Note: the PDK is modified. The flow below ran on ASAP7 with modified .lib files, in which the cells' delays, pin capacitances and power were randomly rescaled. The results are therefore not those of the original ASAP7. The other PDK files (.lef, .gds, wire RC) are unchanged.

`src/rtl/ip_tile_sequencer.sv`:
```
// Upstream command sequencer for ip_tile: issues one operand/opcode command, waits for completion or timeout, returns the result.
// Optional feature macro IP_TILE_SEQ_PERF_EN adds last_latency (ISSUE-entry to RESP-entry cycle count, saturating).
module ip_tile_sequencer #(
    parameter int CSR_IN_WIDTH   = 16,
    parameter int CSR_OUT_WIDTH  = 16,
    parameter int REG_WIDTH      = 32,
    parameter int TIMEOUT_CYCLES = 1024
) (
    input  logic                     clk,
    input  logic                     rst,
    input  logic                     cmd_valid,
    output logic                     cmd_ready,
    input  logic [7:0]               cmd_op,
    input  logic [REG_WIDTH-1:0]     cmd_a,
    input  logic [REG_WIDTH-1:0]     cmd_b,
    output logic [CSR_IN_WIDTH-1:0]  csr_in,
    output logic                     csr_in_re,
    output logic [REG_WIDTH-1:0]     data_reg_a,
    output logic [REG_WIDTH-1:0]     data_reg_b,
    input  logic [CSR_OUT_WIDTH-1:0] csr_out,
    input  logic                     csr_out_we,
    input  logic [REG_WIDTH-1:0]     data_reg_c,
    output logic                     rsp_valid,
    input  logic                     rsp_ready,
    output logic [REG_WIDTH-1:0]     rsp_data,
    output logic [CSR_OUT_WIDTH-1:0] rsp_status,
    output logic                     rsp_err
`ifdef IP_TILE_SEQ_PERF_EN
    ,
    output logic [15:0]              last_latency
`endif
);

    localparam int CNT_W = (TIMEOUT_CYCLES > 2) ? $clog2(TIMEOUT_CYCLES) : 1;
    localparam logic [CNT_W-1:0] CNT_LAST = CNT_W'(TIMEOUT_CYCLES - 1);

    typedef enum logic [1:0] {
        IDLE,
        ISSUE,
        WAIT,
        RESP
    } state_t;

    state_t           state;
    state_t           state_next;
    logic [7:0]       tag;
    logic [CNT_W-1:0] wait_count;
    logic             accept;
    logic             completion;
    logic             timeout;

    // Strobes from the tile only mean something while a command is outstanding.
    assign completion = csr_out_we && ((state == ISSUE) || (state == WAIT));
    assign timeout    = (state == WAIT) && (wait_count == CNT_LAST);
    assign accept     = cmd_valid && cmd_ready;

    assign cmd_ready  = (state == IDLE) && !rst;
    assign csr_in_re  = (state == ISSUE);
    assign rsp_valid  = (state == RESP);

    always_ff @(posedge clk) begin
        if (rst) begin
            state <= IDLE;
        end else begin
            state <= state_next;
        end
    end

    always_comb begin
        state_next = state;
        case (state)
            IDLE: begin
                if (cmd_valid) begin
                    state_next = ISSUE;
                end
            end
            ISSUE: begin
                state_next = completion ? RESP : WAIT;
            end
            WAIT: begin
                if (completion || timeout) begin
                    state_next = RESP;
                end
            end
            RESP: begin
                if (rsp_ready) begin
                    state_next = IDLE;
                end
            end
            default: state_next = IDLE;
        endcase
    end

    always_ff @(posedge clk) begin
        if (rst) begin
            csr_in     <= '0;
            data_reg_a <= '0;
            data_reg_b <= '0;
            rsp_data   <= '0;
            rsp_status <= '0;
            rsp_err    <= 1'b0;
            tag        <= 8'd0;
            wait_count <= '0;
        end else begin
            if (accept) begin
                data_reg_a <= cmd_a;
                data_reg_b <= cmd_b;
                csr_in     <= CSR_IN_WIDTH'({cmd_op, tag});
            end

            if (state == ISSUE) begin
                wait_count <= '0;
            end else if (state == WAIT) begin
                wait_count <= wait_count + CNT_W'(1);
            end

            // Completion beats a coincident timeout on the last WAIT cycle.
            if (completion) begin
                rsp_data   <= data_reg_c;
                rsp_status <= csr_out;
                rsp_err    <= 1'b0;
            end else if (timeout) begin
                rsp_data   <= '0;
                rsp_status <= '0;
                rsp_err    <= 1'b1;
            end

            if ((state == RESP) && rsp_ready) begin
                tag <= tag + 8'd1;
            end
        end
    end

`ifdef IP_TILE_SEQ_PERF_EN
    logic [15:0] perf_count;

    // perf_count is 1 during ISSUE, so a completion in ISSUE reports a latency of 1.
    always_ff @(posedge clk) begin
        if (rst) begin
            perf_count   <= 16'd0;
            last_latency <= 16'd0;
        end else begin
            if (accept) begin
                perf_count <= 16'd1;
            end else if (((state == ISSUE) || (state == WAIT)) && (perf_count != 16'hFFFF)) begin
                perf_count <= perf_count + 16'd1;
            end
            if (completion || timeout) begin
                last_latency <= perf_count;
            end
        end
    end
`else
    // Default build carries no latency instrumentation.
`endif

endmodule

```
`config.mk`:
```
export PLATFORM = asap7
export DESIGN_NAME = ip_tile_sequencer
export DESIGN_NICKNAME = d
export VERILOG_FILES = /design/src/rtl/ip_tile_sequencer.sv
export SDC_FILE = /design/constraint.sdc
export NUM_CORES = 1
export LEC_CHECK = 0
export BC_NLDM_LIB_FILES = /design/modified/asap7sc7p5t_AO_RVT_FF_nldm_211120.lib /design/modified/asap7sc7p5t_INVBUF_RVT_FF_nldm_220122.lib /design/modified/asap7sc7p5t_OA_RVT_FF_nldm_211120.lib /design/modified/asap7sc7p5t_SIMPLE_RVT_FF_nldm_211120.lib /design/modified/asap7sc7p5t_SEQ_RVT_FF_nldm_220123.lib
export BUFFER_PORTS_ARGS = -buffer_cell BUFx2_ASAP7_75t_R
export CAP_MARGIN = 10
export CELL_PAD_IN_SITES_DETAIL_PLACEMENT = 1
export CELL_PAD_IN_SITES_GLOBAL_PLACEMENT = 2
export CORE_AREA = 1.5 1.5 17.3 20.6
export CORNER = BC
export DETAILED_ROUTE_END_ITERATION = 6
export DIE_AREA = 0 0 18.8 22.1
export GPL_ROUTABILITY_DRIVEN = 0
export PLACE_DENSITY = 0.9
export SYNTH_ARGS = -nofsm -noshare
export SYNTH_HDL_FRONTEND = slang
export SYNTH_SLANG_ARGS = --single-unit
```
`constraint.sdc`:
```
# times in ps, capacitances in fF
create_clock -name clk -period 210 [get_ports clk]
set_input_delay 42 -clock clk [delete_from_list [all_inputs] [get_ports clk]]
set_output_delay 42 -clock clk [all_outputs]
set_load 5 [all_outputs]
```
`asap7_excerpts/config.mk`:
```
# Some lines of asap7/config.mk
# The design's config.mk overrides what is set with ?=.
export DONT_USE_CELLS          = *x1p*_ASAP7* *xp*_ASAP7*
export DONT_USE_CELLS          += SDF* ICG*
export MIN_ROUTING_LAYER       ?= M2
export MIN_CLK_ROUTING_LAYER   ?= M4
export MAX_ROUTING_LAYER       ?= M7
```
`asap7_excerpts/tech.lef`:
```
# Some lines of asap7/lef/asap7_tech_1x_201209.lef
LAYER M1
  TYPE ROUTING ;
  DIRECTION VERTICAL ;
  PITCH 0.036 ;
  WIDTH 0.018 ;
END M1
LAYER M2
  TYPE ROUTING ;
  DIRECTION HORIZONTAL ;
  WIDTH 0.018 ;
  PITCH 0.045 0.036 ;
END M2
LAYER M3
  TYPE ROUTING ;
  DIRECTION VERTICAL ;
  PITCH 0.036 ;
  WIDTH 0.018 ;
END M3
LAYER M4
  TYPE ROUTING ;
  DIRECTION HORIZONTAL ;
  PITCH 0.048 ;
  WIDTH 0.024 ;
END M4
LAYER M5
  TYPE ROUTING ;
  DIRECTION VERTICAL ;
  PITCH 0.048 ;
  WIDTH 0.024 ;
END M5
LAYER M6
  TYPE ROUTING ;
  DIRECTION HORIZONTAL ;
  PITCH 0.064 ;
  WIDTH 0.032 ;
END M6
LAYER M7
  TYPE ROUTING ;
  DIRECTION VERTICAL ;
  PITCH 0.064 ;
  WIDTH 0.032 ;
  TYPE ROUTING ;
  DIRECTION VERTICAL ;
END M7
# Some lines of asap7/lef/asap7sc7p5t_28_R_1x_220121a.lef
SITE asap7sc7p5t
  CLASS CORE ;
  SIZE 0.054 BY 0.270 ;
END asap7sc7p5t
```
`asap7_excerpts/setRC.tcl`:
```
# Some lines of asap7/setRC.tcl
# kohm/um and fF/um, for estimates until the routed wires are extracted.
set_layer_rc -layer M2 -resistance 4.62311E-02 -capacitance 1.84542E-01
set_layer_rc -layer M3 -resistance 3.63251E-02 -capacitance 1.53955E-01
set_layer_rc -layer M4 -resistance 2.03083E-02 -capacitance 1.89434E-01
set_layer_rc -layer M5 -resistance 1.93005E-02 -capacitance 1.71593E-01
set_layer_rc -layer M6 -resistance 1.18619E-02 -capacitance 1.76146E-01
set_layer_rc -layer M7 -resistance 1.25311E-02 -capacitance 1.47030E-01
set_wire_rc -signal -resistance 3.23151E-02 -capacitance 1.73323E-01
set_wire_rc -clock -resistance 5.13971E-02 -capacitance 1.44549E-01
```
`asap7_excerpts/modified/cells.lib`:
```
/* modified .lib (not the original values) */
/* An excerpt, not the whole library; the values are the modified ones that the flow read. It holds,
   for a selection of cell families, the type with the most total area after synthesis (run 1). It
   also covers part of the worst setup path after synthesis (run 1). Some of that path's arcs have
   their delay table, with only the index points near the path's slews and loads. The other tables
   are samples, cut to their first index points. All files have the units and conditions of the
   first. Other cells, attributes and tables are omitted. */
/* /design/modified/asap7sc7p5t_AO_RVT_FF_nldm_211120.lib (modified) */
library (asap7sc7p5t_AO_RVT_FF_nldm_211120) {
  delay_model : table_lookup;
  capacitive_load_unit (1,ff);
  leakage_power_unit : "1pW";
  time_unit : "1ps";
  voltage_unit : "1V";
  input_threshold_pct_fall : 50;
  input_threshold_pct_rise : 50;
  nom_voltage : 0.77;
  output_threshold_pct_fall : 50;
  output_threshold_pct_rise : 50;
  slew_lower_threshold_pct_fall : 10;
  slew_lower_threshold_pct_rise : 10;
  slew_upper_threshold_pct_fall : 90;
  slew_upper_threshold_pct_rise : 90;
  lu_table_template (delay_template_7x7_x1) {
    variable_1 : input_net_transition;
    variable_2 : total_output_net_capacitance;
  }
  power_lut_template (power_template_7x7_x1) {
    variable_1 : input_transition_time;
    variable_2 : total_output_net_capacitance;
  }
  cell (AO21x1_ASAP7_75t_R) {
    area : 0.08748;
    leakage_power () {
      value : 55.7703;
    }
    pin (Y) {
      direction : output;
      function : "(A1 * A2) + (B)";
      max_capacitance : 46.08;
      timing () {
        related_pin : "A1";
        timing_sense : positive_unate;
        timing_type : combinational;
        cell_rise (delay_template_7x7_x1) {
          index_1 ("5, 10");
          index_2 ("0.72, 1.44, 2.88");
          values ( \
            "12.1824, 14.4298, 18.4553", \
            "13.0499, 15.3009, 19.321" \
          );
        }
      }
      internal_power () {
        related_pin : "B";
        when : "(!A1 * !A2)";
        rise_power (power_template_7x7_x1) {
          index_1 ("5, 10, 20");
          index_2 ("0.72, 1.44");
          values ( \
            "0.0822116, 0.0860792", \
            "0.0782641, 0.0814466", \
            "0.0759528, 0.0788377" \
          );
        }
      }
    }
    pin (A1) {
      direction : input;
      capacitance : 0.830811;
      rise_capacitance : 0.830811;
      fall_capacitance : 0.81954;
    }
    pin (A2) {
      direction : input;
      capacitance : 0.849792;
      rise_capacitance : 0.849792;
      fall_capacitance : 0.849561;
    }
    pin (B) {
      direction : input;
      capacitance : 0.85018;
      rise_capacitance : 0.839936;
      fall_capacitance : 0.85018;
    }
  }
}
/* /design/modified/asap7sc7p5t_INVBUF_RVT_FF_nldm_220122.lib (modified) */
library (asap7sc7p5t_INVBUF_RVT_FF_nldm_211120) {
  lu_table_template (delay_template_7x7_x1) {
    variable_1 : input_net_transition;
    variable_2 : total_output_net_capacitance;
  }
  cell (BUFx2_ASAP7_75t_R) {
    area : 0.0729;
    leakage_power () {
      value : 61.7548;
    }
    pin (Y) {
      direction : output;
      function : "A";
      max_capacitance : 92.16;
      timing () {
        related_pin : "A";
        timing_sense : positive_unate;
        timing_type : combinational;
        cell_rise (delay_template_7x7_x1) {
          index_1 ("5, 10");
          index_2 ("1.44, 2.88, 5.76");
          values ( \
            "7.95646, 9.3904, 11.9331", \
            "8.9125, 10.3428, 12.887" \
          );
        }
      }
    }
    pin (A) {
      direction : input;
      capacitance : 0.750155;
      rise_capacitance : 0.750155;
      fall_capacitance : 0.749718;
    }
  }
  cell (INVx1_ASAP7_75t_R) {
    area : 0.04374;
    leakage_power () {
      value : 16.6343;
    }
    pin (Y) {
      direction : output;
      function : "!A";
      max_capacitance : 46.08;
      timing () {
        related_pin : "A";
        timing_sense : negative_unate;
        timing_type : combinational;
        cell_rise (delay_template_7x7_x1) {
          index_1 ("5, 10, 20");
          index_2 ("0.72, 1.44, 2.88");
          values ( \
            "4.11845, 5.68443, 8.75088", \
            "5.29046, 7.01793, 10.0706", \
            "6.94907, 9.24368, 12.8594" \
          );
        }
      }
    }
    pin (A) {
      direction : input;
      capacitance : 0.629019;
      rise_capacitance : 0.628984;
      fall_capacitance : 0.629019;
    }
  }
}
/* /design/modified/asap7sc7p5t_OA_RVT_FF_nldm_211120.lib (modified) */
library (asap7sc7p5t_OA_RVT_FF_nldm_211120) {
  lu_table_template (delay_template_7x7_x1) {
    variable_1 : input_net_transition;
    variable_2 : total_output_net_capacitance;
  }
  cell (OA21x2_ASAP7_75t_R) {
    area : 0.10206;
    leakage_power () {
      value : 91.1626;
    }
    pin (Y) {
      direction : output;
      function : "(A1 * B) + (A2 * B)";
      max_capacitance : 92.16;
      timing () {
        related_pin : "A1";
        timing_sense : positive_unate;
        timing_type : combinational;
        cell_rise (delay_template_7x7_x1) {
          index_1 ("5, 10");
          index_2 ("1.44, 2.88, 5.76");
          values ( \
            "13.0975, 15.2166, 18.8466", \
            "14.3213, 16.441, 20.0681" \
          );
        }
      }
    }
    pin (A1) {
      direction : input;
      capacitance : 0.624541;
      rise_capacitance : 0.616221;
      fall_capacitance : 0.624541;
    }
    pin (A2) {
      direction : input;
      capacitance : 0.654975;
      rise_capacitance : 0.654975;
      fall_capacitance : 0.654905;
    }
    pin (B) {
      direction : input;
      capacitance : 0.642684;
      rise_capacitance : 0.642684;
      fall_capacitance : 0.635545;
    }
  }
}
/* /design/modified/asap7sc7p5t_SIMPLE_RVT_FF_nldm_211120.lib (modified) */
library (asap7sc7p5t_SIMPLE_RVT_FF_nldm_250407) {
  lu_table_template (delay_template_7x7) {
    variable_1 : input_net_transition;
    variable_2 : total_output_net_capacitance;
  }
  power_lut_template (power_template_7x7) {
    variable_1 : input_transition_time;
    variable_2 : total_output_net_capacitance;
  }
  cell (AND2x4_ASAP7_75t_R) {
    area : 0.1458;
    pin (Y) {
      direction : output;
      function : "(A * B)";
      max_capacitance : 184.32;
      timing () {
        related_pin : "B";
        timing_sense : positive_unate;
        timing_type : combinational;
        cell_rise (delay_template_7x7) {
          index_1 ("5, 10");
          index_2 ("2.88, 5.76");
          values ( \
            "15.7351, 18.5306", \
            "17.3671, 20.1582" \
          );
        }
      }
    }
    pin (A) {
      direction : input;
      capacitance : 1.34267;
      rise_capacitance : 1.34267;
      fall_capacitance : 1.31576;
    }
    pin (B) {
      direction : input;
      capacitance : 1.29389;
      rise_capacitance : 1.29159;
      fall_capacitance : 1.29389;
    }
  }
  cell (AND3x1_ASAP7_75t_R) {
    area : 0.08748;
    cell_leakage_power : 38.6894;
    leakage_power () {
      value : 38.6894;
    }
    pin (Y) {
      direction : output;
      function : "(A * B * C)";
      max_capacitance : 46.08;
      internal_power () {
        related_pin : "C";
        rise_power (power_template_7x7) {
          index_1 ("5, 10");
          index_2 ("0.72, 1.44");
          values ( \
            "0.26073, 0.26781", \
            "0.253042, 0.260046" \
          );
        }
      }
    }
    pin (A) {
      direction : input;
      capacitance : 0.777453;
      rise_capacitance : 0.776382;
      fall_capacitance : 0.777453;
    }
    pin (B) {
      direction : input;
      capacitance : 0.728812;
      rise_capacitance : 0.728812;
      fall_capacitance : 0.715518;
    }
    pin (C) {
      direction : input;
      capacitance : 0.768046;
      rise_capacitance : 0.768046;
      fall_capacitance : 0.753839;
    }
  }
  cell (NAND2x1_ASAP7_75t_R) {
    area : 0.08748;
    cell_leakage_power : 37.2416;
    leakage_power () {
      value : 37.2416;
    }
    pin (Y) {
      direction : output;
      function : "(!A) + (!B)";
      max_capacitance : 46.08;
      timing () {
        related_pin : "A";
        timing_sense : negative_unate;
        timing_type : combinational;
        cell_rise (delay_template_7x7) {
          index_1 ("5, 10");
          index_2 ("0.72, 1.44");
          values ( \
            "6.7468, 8.48876", \
            "8.17276, 9.92513" \
          );
        }
      }
    }
    pin (A) {
      direction : input;
      capacitance : 1.08977;
      rise_capacitance : 1.08977;
      fall_capacitance : 1.05576;
    }
    pin (B) {
      direction : input;
      capacitance : 1.09136;
      rise_capacitance : 1.08973;
      fall_capacitance : 1.09136;
    }
  }
  cell (NOR2x1_ASAP7_75t_R) {
    area : 0.08748;
    cell_leakage_power : 36.2396;
    leakage_power () {
      value : 36.2396;
    }
    pin (Y) {
      direction : output;
      function : "(!A * !B)";
      max_capacitance : 46.08;
      timing () {
        related_pin : "A";
        timing_sense : negative_unate;
        timing_type : combinational;
        cell_rise (delay_template_7x7) {
          index_1 ("5, 10");
          index_2 ("0.72, 1.44");
          values ( \
            "7.20765, 9.21438", \
            "8.5023, 10.5731" \
          );
        }
      }
    }
    pin (A) {
      direction : input;
      capacitance : 1.10033;
      rise_capacitance : 1.06328;
      fall_capacitance : 1.10033;
    }
    pin (B) {
      direction : input;
      capacitance : 1.11523;
      rise_capacitance : 1.11523;
      fall_capacitance : 1.11325;
    }
  }
  cell (OR2x2_ASAP7_75t_R) {
    area : 0.08748;
    pin (Y) {
      direction : output;
      function : "(A) + (B)";
      max_capacitance : 92.16;
      timing () {
        related_pin : "B";
        timing_sense : positive_unate;
        timing_type : combinational;
        cell_fall (delay_template_7x7) {
          index_1 ("10, 20, 40");
          index_2 ("1.44, 2.88");
          values ( \
            "12.2238, 13.9154", \
            "14.314, 15.9961", \
            "17.4955, 19.239" \
          );
        }
      }
    }
    pin (A) {
      direction : input;
      capacitance : 0.57986;
      rise_capacitance : 0.567126;
      fall_capacitance : 0.57986;
    }
    pin (B) {
      direction : input;
      capacitance : 0.577762;
      rise_capacitance : 0.577762;
      fall_capacitance : 0.577186;
    }
  }
  cell (OR3x1_ASAP7_75t_R) {
    area : 0.08748;
    cell_leakage_power : 40.7718;
    leakage_power () {
      value : 40.7718;
    }
    pin (Y) {
      direction : output;
      function : "(A) + (B) + (C)";
      max_capacitance : 46.08;
    }
    pin (A) {
      direction : input;
      capacitance : 0.660232;
      rise_capacitance : 0.660232;
      fall_capacitance : 0.658992;
    }
    pin (B) {
      direction : input;
      capacitance : 0.619319;
      rise_capacitance : 0.607475;
      fall_capacitance : 0.619319;
    }
    pin (C) {
      direction : input;
      capacitance : 0.652731;
      rise_capacitance : 0.639495;
      fall_capacitance : 0.652731;
    }
  }
  cell (OR5x1_ASAP7_75t_R) {
    area : 0.11664;
    pin (Y) {
      direction : output;
      function : "(A) + (B) + (C) + (D) + (E)";
      max_capacitance : 46.08;
      timing () {
        related_pin : "E";
        timing_sense : positive_unate;
        timing_type : combinational;
        cell_fall (delay_template_7x7) {
          index_1 ("5, 10, 20, 40, 80");
          index_2 ("1.44, 2.88, 5.76");
          values ( \
            "23.9315, 27.4861, 33.3518", \
            "24.5027, 28.0648, 33.926", \
            "25.5079, 29.0651, 34.9175", \
            "27.1587, 30.7196, 36.5938", \
            "29.3044, 32.9721, 38.93" \
          );
        }
      }
    }
    pin (A) {
      direction : input;
      capacitance : 0.573013;
      rise_capacitance : 0.573013;
      fall_capacitance : 0.57109;
    }
    pin (B) {
      direction : input;
      capacitance : 0.527703;
      rise_capacitance : 0.516195;
      fall_capacitance : 0.527703;
    }
    pin (C) {
      direction : input;
      capacitance : 0.525679;
      rise_capacitance : 0.513612;
      fall_capacitance : 0.525679;
    }
    pin (D) {
      direction : input;
      capacitance : 0.526089;
      rise_capacitance : 0.513085;
      fall_capacitance : 0.526089;
    }
    pin (E) {
      direction : input;
      capacitance : 0.567265;
      rise_capacitance : 0.553434;
      fall_capacitance : 0.567265;
    }
  }
  cell (XOR2x2_ASAP7_75t_R) {
    area : 0.16038;
    cell_leakage_power : 143.525;
    leakage_power () {
      value : 143.525;
    }
    pin (Y) {
      direction : output;
      function : "(A * !B) + (!A * B)";
      max_capacitance : 92.16;
      timing () {
        related_pin : "B";
        timing_sense : non_unate;
        timing_type : combinational;
        cell_rise (delay_template_7x7) {
          index_1 ("10, 20");
          index_2 ("1.44, 2.88, 5.76");
          values ( \
            "25.1382, 27.7376, 32.162", \
            "28.0688, 30.6659, 35.0926" \
          );
        }
      }
    }
    pin (A) {
      direction : input;
      capacitance : 1.05558;
      rise_capacitance : 0.973842;
      fall_capacitance : 1.05558;
    }
    pin (B) {
      direction : input;
      capacitance : 1.14664;
      rise_capacitance : 1.14664;
      fall_capacitance : 1.13971;
    }
  }
}
/* /design/modified/asap7sc7p5t_SEQ_RVT_FF_nldm_220123.lib (modified) */
library (asap7sc7p5t_SEQ_RVT_FF_nldm_220123) {
  lu_table_template (delay_template_7x7) {
    variable_1 : input_net_transition;
    variable_2 : total_output_net_capacitance;
  }
  power_lut_template (passive_power_template_7x1) {
    variable_1 : input_transition_time;
  }
  cell (DFFHQNx1_ASAP7_75t_R) {
    area : 0.2916;
    leakage_power () {
      value : 73.842;
    }
    pin (QN) {
      direction : output;
      function : "IQN";
      max_capacitance : 46.08;
      timing () {
        related_pin : "CLK";
        timing_sense : non_unate;
        timing_type : rising_edge;
        cell_fall (delay_template_7x7) {
          index_1 ("5, 10");
          index_2 ("1.44, 2.88, 5.76, 11.52");
          values ( \
            "32.2101, 37.409, 45.383, 58.6828", \
            "33.5854, 38.7855, 46.7586, 60.0452" \
          );
        }
      }
    }
    pin (CLK) {
      direction : input;
      capacitance : 0.52201;
      rise_capacitance : 0.517449;
      fall_capacitance : 0.52201;
      internal_power () {
        when : "(!D * !QN)";
        fall_power (passive_power_template_7x1) {
          index_1 ("5, 10");
          values ( \
            "0.576651, 0.571996" \
          );
        }
      }
    }
    pin (D) {
      direction : input;
      capacitance : 0.62135;
      rise_capacitance : 0.62135;
      fall_capacitance : 0.619256;
    }
    ff (IQN,IQNN) {
      clocked_on : "CLK";
      next_state : "!D";
    }
  }
}
```
# results with the modified .lib
Word level (Yosys, flattened, before mapping) --
Cells that the tools add are included.
Word-level totals: input bits 125, logic and storage cells 40, register bits 149, output and inout port bits 132
Operators by class: reductions and logical operators 13, eq/ne operators 7, add/subtract/negate cells 2, multiplexer cells 9
Operators by type and width (count):
- 32-bit two-way mux | 2
- 16-bit two-way mux | 2
- 10-bit by 1-bit adder with 10-bit output (second input constant) | 1
- 10-bit == test (second input constant) | 1
- 8-bit by 1-bit adder with 8-bit output (second input constant) | 1
- 2-bit one-hot mux with 4 select lines | 1
- 2-bit two-way mux | 3
- 1-bit logical AND | 5
- 2-bit == test (second input constant) | 2
- 2-bit by 1-bit inequality test with 1-bit output (second input constant) | 2
- 2-bit OR reduction | 2
- 3-bit AND reduction | 1
- 2-bit by 1-bit == test with 1-bit output (second input constant) | 1
- 2-bit logical NOT | 1
- 1-bit logical OR | 2
- 2-bit inequality test (second input constant) | 1
- 2-bit nonzero test | 1
- 1-bit logical NOT | 1
- 1-bit two-way mux | 1

Depth between registers and ports, before layout --
Gate-level depths: netlist (run 1).
depth after elaboration 6, depth in mapped cells 8, gate-level depth less buffers 5

Worst setup path before layout (run 1) --
Ideal clock, no wire load.
kind flip-flop to flip-flop, start point register state[0], end point register tag[7], cell stages (with the launch flop) 6, setup slack 38.3 ps, path buffers 0, required time 196.5 ps, library setup time 13.5 ps, arrival 158.2 ps, clock period less this slack 171.7 ps, cell sequence DFFHQNx1 OR2x2 OR5x1 OR5x1 XOR2x2 AND2x4
Between the ends: cells in the longest elaborated chain, start to end 2
Ends and longest elaborated chain:
- start: declaration | line 44 | state_t state;
- start signal: assignment | line 65 | state <= state_next;
- 2-bit == test | line 128 | if ((state == RESP) && rsp_ready) begin
- 1-bit logical AND | line 128
- end signal: assignment | line 129 | tag <= tag + 8'd1;
- end: declaration | line 46 | logic [7:0] tag;
Every way passes these cells. A chain may end at the register's enable or synchronous reset.

Worst setup path in the final report (run 1) --
start point register state[0], end point output port csr_in_re
Between the ends: cells in the longest elaborated chain, start to end 1
Ends and longest elaborated chain:
- 2-bit by 1-bit == test with 1-bit output | line 58 | assign csr_in_re = (state == ISSUE);
- end: declaration | line 17 | output logic csr_in_re,
Every way passes these cells.

Cells and area after synthesis (run 1), for the excerpt's cell types --
Instances and area:
- DFFHQNx1 | count 149, area 43.448 um^2
- AND3x1 | count 87, area 7.611 um^2
- AO21x1 | count 73, area 6.386 um^2
- NAND2x1 | count 69, area 6.036 um^2
- INVx1 | count 133, area 5.817 um^2
- OA21x2 | count 48, area 4.899 um^2
- NOR2x1 | count 51, area 4.461 um^2
- BUFx2 | count 34, area 2.479 um^2
- OR3x1 | count 7, area 0.612 um^2
- XOR2x2 | count 3, area 0.481 um^2
- OR2x2 | count 4, area 0.350 um^2
- OR5x1 | count 3, area 0.350 um^2
- AND2x4 | count 2, area 0.292 um^2
- other types (12) | count 41, area 4.636 um^2
- all cells | count 704, area 87.859 um^2

Worst setup path after synthesis (run 1), arc by arc --
Ideal clock, no wire load.
Launch: kind flip-flop to flip-flop, clock arrival at the launching flip-flop 0.0 ps
Arc by arc:
- DFFHQNx1 | arc CLK to QN, transitions rise to fall, slew at the input 0.0 ps, fanout 5, load capacitance 5.44 fF, arc delay 43.1 ps
- OR2x2 | arc B to Y, transitions fall to fall, slew at the input 33.0 ps, fanout 4, load capacitance 2.51 fF, arc delay 17.7 ps
- OR5x1 | arc E to Y, transitions fall to fall, slew at the input 7.8 ps, fanout 6, load capacitance 4.24 fF, arc delay 30.6 ps
- OR5x1 | arc E to Y, transitions fall to fall, slew at the input 20.1 ps, fanout 2, load capacitance 1.89 fF, arc delay 26.6 ps
- XOR2x2 | arc B to Y, transitions fall to rise, slew at the input 12.3 ps, fanout 1, load capacitance 1.29 fF, arc delay 25.5 ps
- AND2x4 | arc B to Y, transitions rise to rise, slew at the input 8.5 ps, fanout 1, load capacitance 0.62 fF, arc delay 14.7 ps
End of the path: arrival 158.2 ps, required time 196.5 ps, setup slack 38.3 ps

# results with the modified .lib
==> results.py, run 1 <==
metrics = {
    "drt": {
        "postRouteAntennaNets": 0,
        "drc": 0,
        "routedWlPerCell_microns": 2.093,
        "drt-pass1-iter-count": 4,
        "vias": 6587,
        "drtIter0Drc": 117,
        "detail_route.vias_per_cell": 5.977,
        "totalWireLength_microns": 2306,
    },
    "clock_tree": {
        "htreeDepth": 4,
        "cts_sinks": 149,
        "cts_tree": "done",
        "clkTransAtPathRegs_ps": 9,
        "postCtsHoldBufs": 0,
        "cts_resized": 0,
        "cts_made_buffers": 17,
        "cts_root_buf": "BUFx4",
        "clock_path_buffers": 2,
        "postCtsSetupRepairBufs": 0,
        "clock_latency_ps": 42,
    },
    "run": {
        "cap_violations": 0,
    },
    "synth": {
        "syn_area_sq_um": 87.86,
        "synth_top_cell_area_share": 0.4945,
        "seq_area_frac_synth": 0.4945,
        "synth_top_area_cell": "DFFHQNx1",
        "ys_types": 25,
        "syn-instance-count": 704,
        "ys_warn_count": 1,
        "ys_ff_latch": 149,
        "synth_nets": 829,
        "synth.avg_cell_area_sq_um": 0.1248,
        "yosys-top-cells-area": "DFFHQNx1, AND3x1, AO21x1, NAND2x1, INVx1",
    },
    "global_routing": {
        "m4_usage": 0.04375,
        "grt_first_pass_wirelength_microns": 3477,
        "overflow": 0,
        "grt_use_m2": 0.1341,
        "grt.total_usage": 0.06688,
        "top_usage_layer": "M2",
        "grt_pass1_vias": 6558,
        "grt_util_m3": 0.1148,
        "grt_max_degree": 51,
    },
    "sta": {
        "finalCriticalPeriod_ps": 190.7,
        "slew_headroom": 0.4454,
        "finClkSkew_ps": 3.850,
        "drv_slew": 0,
        "tns_ps": 0,
        "setup_violations": 0,
        "fmaxAchievable_ghz": 5.245,
        "worst_pin_slew_ps": 177.5,
        "hold_viol": 0,
        "post-route-period-util": 0.9079,
        "rsz0062_at_grt": "false",
        "setup_slack_ps": 19.34,
    },
    "setup_path": {
        "crit_type": "register to primary output",
        "required_ps": 168,
        "cp-end-kind": "primary output",
        "cp_slowest_stage_delay_ps": 46,
        "critPathLaunchType": "register",
        "crit_chain": "INVx1, AND2x2, BUFx2",
        "cp_max_fo": 6,
        "crit_path_top_delay_cell": "DFFHQNx1",
        "cp.arrival_ps": 149,
    },
    "power": {
        "power_density_nw_per_um2": 21280,
        "ir_drop_mv": 5.468,
        "leakage_nw": 43.99,
    },
    "die": {
        "die_h_microns": 22.10,
        "initial_core_util": 0.2948,
        "dieArea_sq_um": 415.5,
        "core_sq_um": 298.0,
        "fp.dieW_microns": 18.80,
        "io_pins": 257,
        "rows": 70,
    },
    "final_layout": {
        "finalNonFillerCells": 1102,
        "layout_common_cells": "BUFx2, DFFHQNx1, INVx1",
        "antenna_cells": 0,
        "area_delta_synth_final_pct": 29.02,
        "finalNetCount": 1076,
        "stdcell_area_sq_um": 113.4,
        "drive_gt1_frac": 0.3898,
        "final_common_cell": "BUFx2",
    },
    "placed_design": {
        "post-dp-hpwl_microns": 1759,
        "io_buffers": 256,
        "placed_cells": 1072,
        "dpl-instance-area_sq_um": 109.0,
        "pre_cts_ws_ps": 33.36,
    },
    "run_status": {
        "status": "finished, final reports clean",
    },
    "hold_path": {
        "min_path_type": "input pin to register",
    },
}
## cells by family (layout without fill, tap and decap cells)
group,after synthesis,count (layout),share of synthesized area
AND/OR/NAND/NOR,236,236,0.2410
buffers and inverters,176,434,0.1040
flip-flops,149,149,0.4945
AO/OA/AOI/OAI,138,138,0.1513
XOR/XNOR,5,5,0.009127
## synth_stat cells
master,instances
DFFHQNx1,149
INVx1,133
AND3x1,87
AO21x1,73
NAND2x1,69
NOR2x1,51
OA21x2,48
BUFx2,34
OA211x2,9
BUFx3,8
OR3x1,7
OAI21x1,6
OR4x1,5
AND2x2,4
OR2x2,4
OR5x1,3
XOR2x2,3
AND2x4,2
NAND2x2,2
XNOR2x2,2
AO32x1,1
BUFx6f,1
NOR2x2,1
NOR3x1,1
OA22x2,1
## stage by stage
step / hold WS (ps) / util / power (W)
2_1_floorplan: 41.25 / - / 0.001498
3_3_place_gp: 42.01 / 0.3658 / 0.001665
3_5_place_dp: 41.97 / 0.3658 / 0.001668
4_1_cts: 8.031 / 0.3804 / 0.002446
5_1_grt: 6.678 / 0.3804 / 0.002506
6_report: 10.59 / 0.3804 / 0.002412
## final timing paths
path / from / depth (start not counted) / slack, ps / end
setup / recovery: state[0] / 3 / 19 / csr_in_re
hold reg to reg: rsp_data[28] / 2 / 42 / rsp_data[28]
hold / removal: cmd_a[4] / 2 / 11 / data_reg_a[4]
setup reg to reg: state[0] / 6 / 24 / rsp_data[26]
## sequential cells by signal (all words and copies together) (netlist names)
register	count
csr_in	16
data_reg_a	32
data_reg_b	32
rsp_data	32
rsp_err	1
rsp_status	16
state	2
tag	8
wait_count	10
## critical path, delay by kind of cell, from the launching register on
kind | cells | cell delay, ps
buffers and inverters | 2 | 35
and+or+nand+nor | 1 | 25
DFF | 1 | 46
## power breakdown
part / internal (W) / leakage (nW) / switching, W
registers: 0.000971 / 11.9 / 0.0000370
logic: 0.000193 / 29.4 / 0.000441
clock network: 0.000331 / 2.64 / 0.000439
total: 0.00149 / 44.0 / 0.000918
## final cells by class
cell class	count	area, sq um
fill	1886	184.7
sequential	149	43.45
multi-input combinational	379	35.27
timing repair buffer	271	20.38
inverter	133	5.832
tap	140	4.082
clock buffer	19	3.601
clock inverter	11	0.7436
## metal layers
layer  part of all wire  wire length, microns
M3                 0.40                   928
M7                    0                     0
M4                 0.14                   312
M2                 0.36                   839
M6                    0                     0
M5                0.098                   225
Power figures use the tool's default switching activity.
==> run 2: changes to the inputs <==
==> constraint.sdc (replaced) <==
# times in ps, capacitances in fF
create_clock -name clk -period 180 [get_ports clk]
set_input_delay 36 -clock clk [delete_from_list [all_inputs] [get_ports clk]]
set_output_delay 36 -clock clk [all_outputs]
set_load 5 [all_outputs]
# results with the modified .lib
==> run 2 against run 1 <==
Setup slack worse by 14 ps. Worst hold slack lost 6.7 ps. Clock skew down 0.40 ps. Total power is 19% higher. Register-to-register slack got worse by 18 ps. Clock-buffer cell count is 3 higher. Wire length is 1.3% higher. Sequential power is 16% higher. Final cell count grew 1.4%. Critical path depth up 3. Global-route usage increased by 0.085 points. Clock power grew 20%. Largest cell class unchanged. Largest power group unchanged.
==> results.py, run 2 (synthesized netlist as in run 1, its figures left out) <==
metrics = {
    "die": {
        "io_pins": 257,
        "die_h_microns": 22.10,
        "initial_core_util": 0.2948,
        "rows": 70,
        "dieArea_sq_um": 415.5,
        "core_sq_um": 298.0,
        "fp.dieW_microns": 18.80,
    },
    "drt": {
        "totalWireLength_microns": 2336,
        "drtIter0Drc": 133,
        "drt-m2-wl_microns": 835,
        "routedWlPerCell_microns": 2.091,
        "vias": 6721,
        "drc": 0,
        "postRouteAntennaNets": 0,
        "m4_length_microns": 305,
        "drt-pass1-iter-count": 4,
        "wl_m3_microns": 973,
        "detail_route.vias_per_cell": 6.017,
    },
    "clock_tree": {
        "clock_path_buffers": 2,
        "clkTransAtPathRegs_ps": 10,
        "cts_sinks": 149,
        "cts_tree": "done",
        "cts_root_buf": "BUFx4",
        "htreeDepth": 4,
        "cts_resized": 0,
        "postCtsSetupRepairBufs": 0,
        "clock_latency_ps": 42,
        "postCtsHoldBufs": 0,
        "cts_made_buffers": 17,
    },
    "setup_path": {
        "crit_chain": "OR4x1, OR5x1, OAI21x1, BUFx24, OA21x2, NOR2x1",
        "required_ps": 213,
        "r2r_cells": 6,
        "r2r-start": "wait_count[6]",
        "cp-end-kind": "register",
        "cp_max_fo": 48,
        "crit_path_top_delay_cell": "DFFHQNx1",
        "crit_type": "register to register",
        "reg2reg_slack_ps": 5,
        "critPathLaunchType": "register",
        "worst_r2r_endpoint": "rsp_data[23]",
        "cp.arrival_ps": 208,
        "cp_slowest_stage_delay_ps": 37,
    },
    "final_layout": {
        "area_delta_synth_final_pct": 31.00,
        "antenna_cells": 0,
        "final_common_cell": "BUFx2",
        "drive_gt1_frac": 0.3992,
        "layout_common_cells": "BUFx2, DFFHQNx1, INVx1",
        "reg_top3": "data_reg_a: 32 flops, data_reg_b: 32 flops, rsp_data: 32 flops",
        "finalNetCount": 1090,
    },
    "power": {
        "power_density_nw_per_um2": 24850,
        "ir_drop_mv": 7.204,
        "leakage_nw": 45.29,
    },
    "sta": {
        "finClkSkew_ps": 3.448,
        "timing.hold.ws_ps": 3.887,
        "tns_ps": 0,
        "setup_violations": 0,
        "finalCriticalPeriod_ps": 174.6,
        "drv_slew": 0,
        "worst_pin_slew_ps": 104.6,
        "fmaxAchievable_ghz": 5.729,
        "rsz0062_at_grt": "false",
        "setup_slack_ps": 5.450,
        "slew_headroom": 0.6730,
        "hold_viol": 0,
        "post-route-period-util": 0.9697,
    },
    "hold_path": {
        "min_path_type": "input pin to register",
        "min_path_cells": 2,
        "hold_start": "cmd_a[9]",
        "worstHoldEndpoint": "data_reg_a[9]",
    },
    "placed_design": {
        "pre_cts_ws_ps": 17.06,
        "io_buffers": 256,
        "post-dp-hpwl_microns": 1811,
    },
    "run": {
        "cap_violations": 0,
    },
    "global_routing": {
        "grt_max_degree": 49,
        "grt_first_pass_wirelength_microns": 3534,
        "grt_pass1_vias": 6782,
        "grt.total_usage": 0.06773,
        "overflow": 0,
    },
    "run_status": {
        "status": "finished, final reports clean",
    },
}
run 2: layout make-up:
cell class              count  area, sq um
fillers                  1882        182.9
flip-flops and latches    149        43.45
multi-input cells         379        35.27
repair buffers            285        21.90
inverters                 133        5.832
well taps                 140        4.082
clock buffers              22        3.951
clock inverters             9       0.6124
run 2: critical path: cells and delay by family, from the launching register on:
kind / cells / cell delay [ps]
simple gates: 3 / 63
flops: 1 / 37
compound gates: 2 / 35
buf+inv: 1 / 14
run 2: power breakdown:
group	leakage [nW]	internal [W]	switching [W]
sequential	11.9	0.00113	0.0000412
combinational	30.6	0.000238	0.000522
clock	2.80	0.000412	0.000513
run 2: metrics by stage:
step                area (sq um)    util  cells  total power, W
detailed placement         110.5  0.3709   1086        0.001964
finish                     115.1  0.3862   1117        0.002860
floorplan                  87.86       -    704        0.001747
global route               115.1  0.3862   1117        0.002964
global placement           110.5  0.3709   1086        0.001960
CTS                        115.1  0.3862   1117        0.002897
run 2: metal layers:
metal / GRT usage / vias up / part of all wire
M5: 0.03989 / 2 / 0.095
M1: - / 2732 / -
M7: 0 / - / 0
M6: 0 / 0 / 0
M4: 0.04394 / 179 / 0.13
M3: 0.1212 / 407 / 0.42
M2: 0.1319 / 3401 / 0.36
run 2: worst max-delay path by stage:
stage	from	to	slack (ps)
floorplan	state[0]	tag[7]	8
global placement	wait_count[6]	rsp_data[7]	20
detailed placement	wait_count[6]	rsp_data[23]	17
CTS	state[0]	csr_in_re	6
global route	state[0]	csr_in_re	1
finish	wait_count[6]	rsp_data[23]	5
==> run 3: changes to the inputs <==
--- a/config.mk
+++ b/config.mk
@@ -10,12 +10,13 @@
 export CAP_MARGIN = 10
 export CELL_PAD_IN_SITES_DETAIL_PLACEMENT = 1
 export CELL_PAD_IN_SITES_GLOBAL_PLACEMENT = 2
-export CORE_AREA = 1.5 1.5 17.3 20.6
+export CORE_AREA = 2.5 2.5 18.3 21.6
 export CORNER = BC
 export DETAILED_ROUTE_END_ITERATION = 6
-export DIE_AREA = 0 0 18.8 22.1
+export DIE_AREA = 0 0 20.8 24.1
 export GPL_ROUTABILITY_DRIVEN = 0
 export PLACE_DENSITY = 0.9
+export RECOVER_POWER = 50
 export SYNTH_ARGS = -nofsm -noshare
 export SYNTH_HDL_FRONTEND = slang
 export SYNTH_SLANG_ARGS = --single-unit
# results with the modified .lib
==> run 3 against run 2 <==
Clock-buffer cell count grew 1. Die area grew 21%. Cell area hardly changed. Sequential power about the same. Flip-flop and latch count is the same. Wire length up 12%. Sequential share of layout area is essentially flat. Global-route usage decreased by 0.58 points. Critical path type unchanged. Critical endpoint is now rsp_data[6].
==> results.py, run 3 (synthesized netlist as in run 1, its figures left out) <==
metrics = {
    "clock_tree": {
        "cts_made_buffers": 17,
        "cts_tree": "done",
        "htreeDepth": 4,
        "clock_path_buffers": 2,
        "cts_sinks": 149,
        "clkTransAtPathRegs_ps": 10,
        "cts_root_buf": "BUFx4",
        "clock_latency_ps": 42,
        "postCtsHoldBufs": 0,
    },
    "sta": {
        "slew_headroom": 0.7358,
        "finClkSkew_ps": 3.400,
        "worst_pin_slew_ps": 84.54,
        "timing.hold.ws_ps": 3.481,
        "tns_ps": 0,
        "drv_slew": 0,
        "rsz0062_at_grt": "false",
        "setup_slack_ps": 3.575,
        "post-route-period-util": 0.9801,
        "setup_violations": 0,
        "finalCriticalPeriod_ps": 176.4,
        "fmaxAchievable_ghz": 5.668,
        "hold_viol": 0,
    },
    "power": {
        "clkPwrFrac": 0.326,
        "pwr-share-comb": 0.265,
        "leakage_nw": 45.40,
        "switching_share": 0.3777,
        "p_switching_w": 0.001087,
        "ir_drop_mv": 7.330,
        "power_density_nw_per_um2": 25010,
        "internal-power_w": 0.001791,
        "power.share.sequential": 0.408,
    },
    "final_layout": {
        "final_common_cell": "BUFx2",
        "drive_gt1_frac": 0.3986,
        "reg_top3": "data_reg_a: 32 flops, data_reg_b: 32 flops, rsp_data: 32 flops",
        "finalNonFillerCells": 1116,
        "multiInputGateArea_sq_um": 35.27,
        "antenna_cells": 0,
        "finalNetCount": 1088,
        "fill_cells": 1882,
        "seqCellArea_sq_um": 43.46,
        "stdcell_area_sq_um": 115.1,
        "area_delta_synth_final_pct": 30.97,
        "layout_common_cells": "BUFx2, DFFHQNx1, INVx1",
    },
    "die": {
        "initial_core_util": 0.2958,
        "io_pins": 257,
        "dieArea_sq_um": 501.3,
        "die_h_microns": 24.10,
        "fp.dieW_microns": 20.80,
        "rows": 70,
        "core_sq_um": 297.0,
    },
    "drt": {
        "totalWireLength_microns": 2605,
        "m4_length_microns": 432,
        "drc": 0,
        "drt-m2-wl_microns": 894,
        "postRouteAntennaNets": 0,
        "drt-pass1-iter-count": 4,
        "detail_route.vias_per_cell": 6.030,
        "routedWlPerCell_microns": 2.334,
        "vias": 6730,
        "drtIter0Drc": 136,
        "wl_m3_microns": 1029,
    },
    "global_routing": {
        "grt_first_pass_wirelength_microns": 3867,
        "grt.total_usage": 0.06189,
        "overflow": 0,
        "grt_max_degree": 49,
        "grt_pass1_vias": 6809,
    },
    "run_status": {
        "status": "finished, final reports clean",
    },
    "setup_path": {
        "cp.arrival_ps": 210,
        "crit_type": "register to register",
        "cp_max_fo": 48,
        "cp-end-kind": "register",
        "critPathLaunchType": "register",
        "required_ps": 214,
        "crit_chain": "OR4x1, OR5x1, OAI21x1, BUFx24, OA21x2, NOR2x1",
        "cp_slowest_stage_delay_ps": 36,
        "crit_path_top_delay_cell": "DFFHQNx1",
    },
    "placed_design": {
        "dpl-instance-area_sq_um": 110.2,
        "pre_cts_ws_ps": 10.28,
        "post-dp-hpwl_microns": 2044,
        "placed_cells": 1081,
        "io_buffers": 256,
    },
    "run": {
        "cap_violations": 0,
    },
    "hold_path": {
        "min_path_type": "input pin to register",
    },
}
==> run 3: critical path: cells and delay by family, from the launching register on <==
kind | cells | cell delay (ps)
flops | 1 | 36
compound gates | 2 | 36
simple gates | 3 | 62
buf+inv | 1 | 14
==> run 3: per-stage QoR <==
stage          total power (W)  utilization
3_5_place_dp          0.001969       0.3709
5_1_grt               0.002984       0.3874
4_1_cts               0.002919       0.3872
6_report              0.002878       0.3874
3_3_place_gp          0.001964       0.3709
2_1_floorplan         0.001747            -
==> run 3: cell type report <==
cell class                 count  area share
sequential                   149      0.3777
tap                          140     0.03548
clock inverter                 9    0.005068
timing repair buffer         283      0.1892
clock buffer                  23     0.03535
multi-input combinational    379      0.3065
inverter                     133     0.05068
==> run 3: timing repair <==
action                     in CTS  in global routing
setup buffers                   2                  1
resized for setup               1                  0
setup endpoints to repair       1                  1
==> run 3: final timing paths <==
| check | from | end | slack, ps | cells after the start |
|---|---|---|---|---|
| setup / recovery | wait_count[6] | rsp_data[6] | 4 | 6 |
| hold / removal | cmd_b[29] | data_reg_b[29] | 3 | 2 |
| setup reg to reg | wait_count[6] | rsp_data[6] | 4 | 6 |
| hold reg to reg | rsp_data[30] | rsp_data[30] | 42 | 2 |
==> run 3: power by group through the flow <==
stage | logic [W] | registers, W | clock network, W
6_report | 0.000763 | 0.00118 | 0.000939
5_1_grt | 0.000807 | 0.00118 | 0.000998
4_1_cts | 0.000779 | 0.00118 | 0.000963
2_1_floorplan | 0.000555 | 0.00119 | 0
3_3_place_gp | 0.000767 | 0.00120 | 0
3_5_place_dp | 0.000770 | 0.00120 | 0
==> run 3: metal layers <==
metal  track usage  vias up  part of all wire
M7               0        -                 0
M5         0.03831        0             0.095
M6               0        0                 0
M3          0.1047      410              0.40
M2          0.1140     3427              0.34
M4         0.05267      164              0.17
M1               -     2729                 -
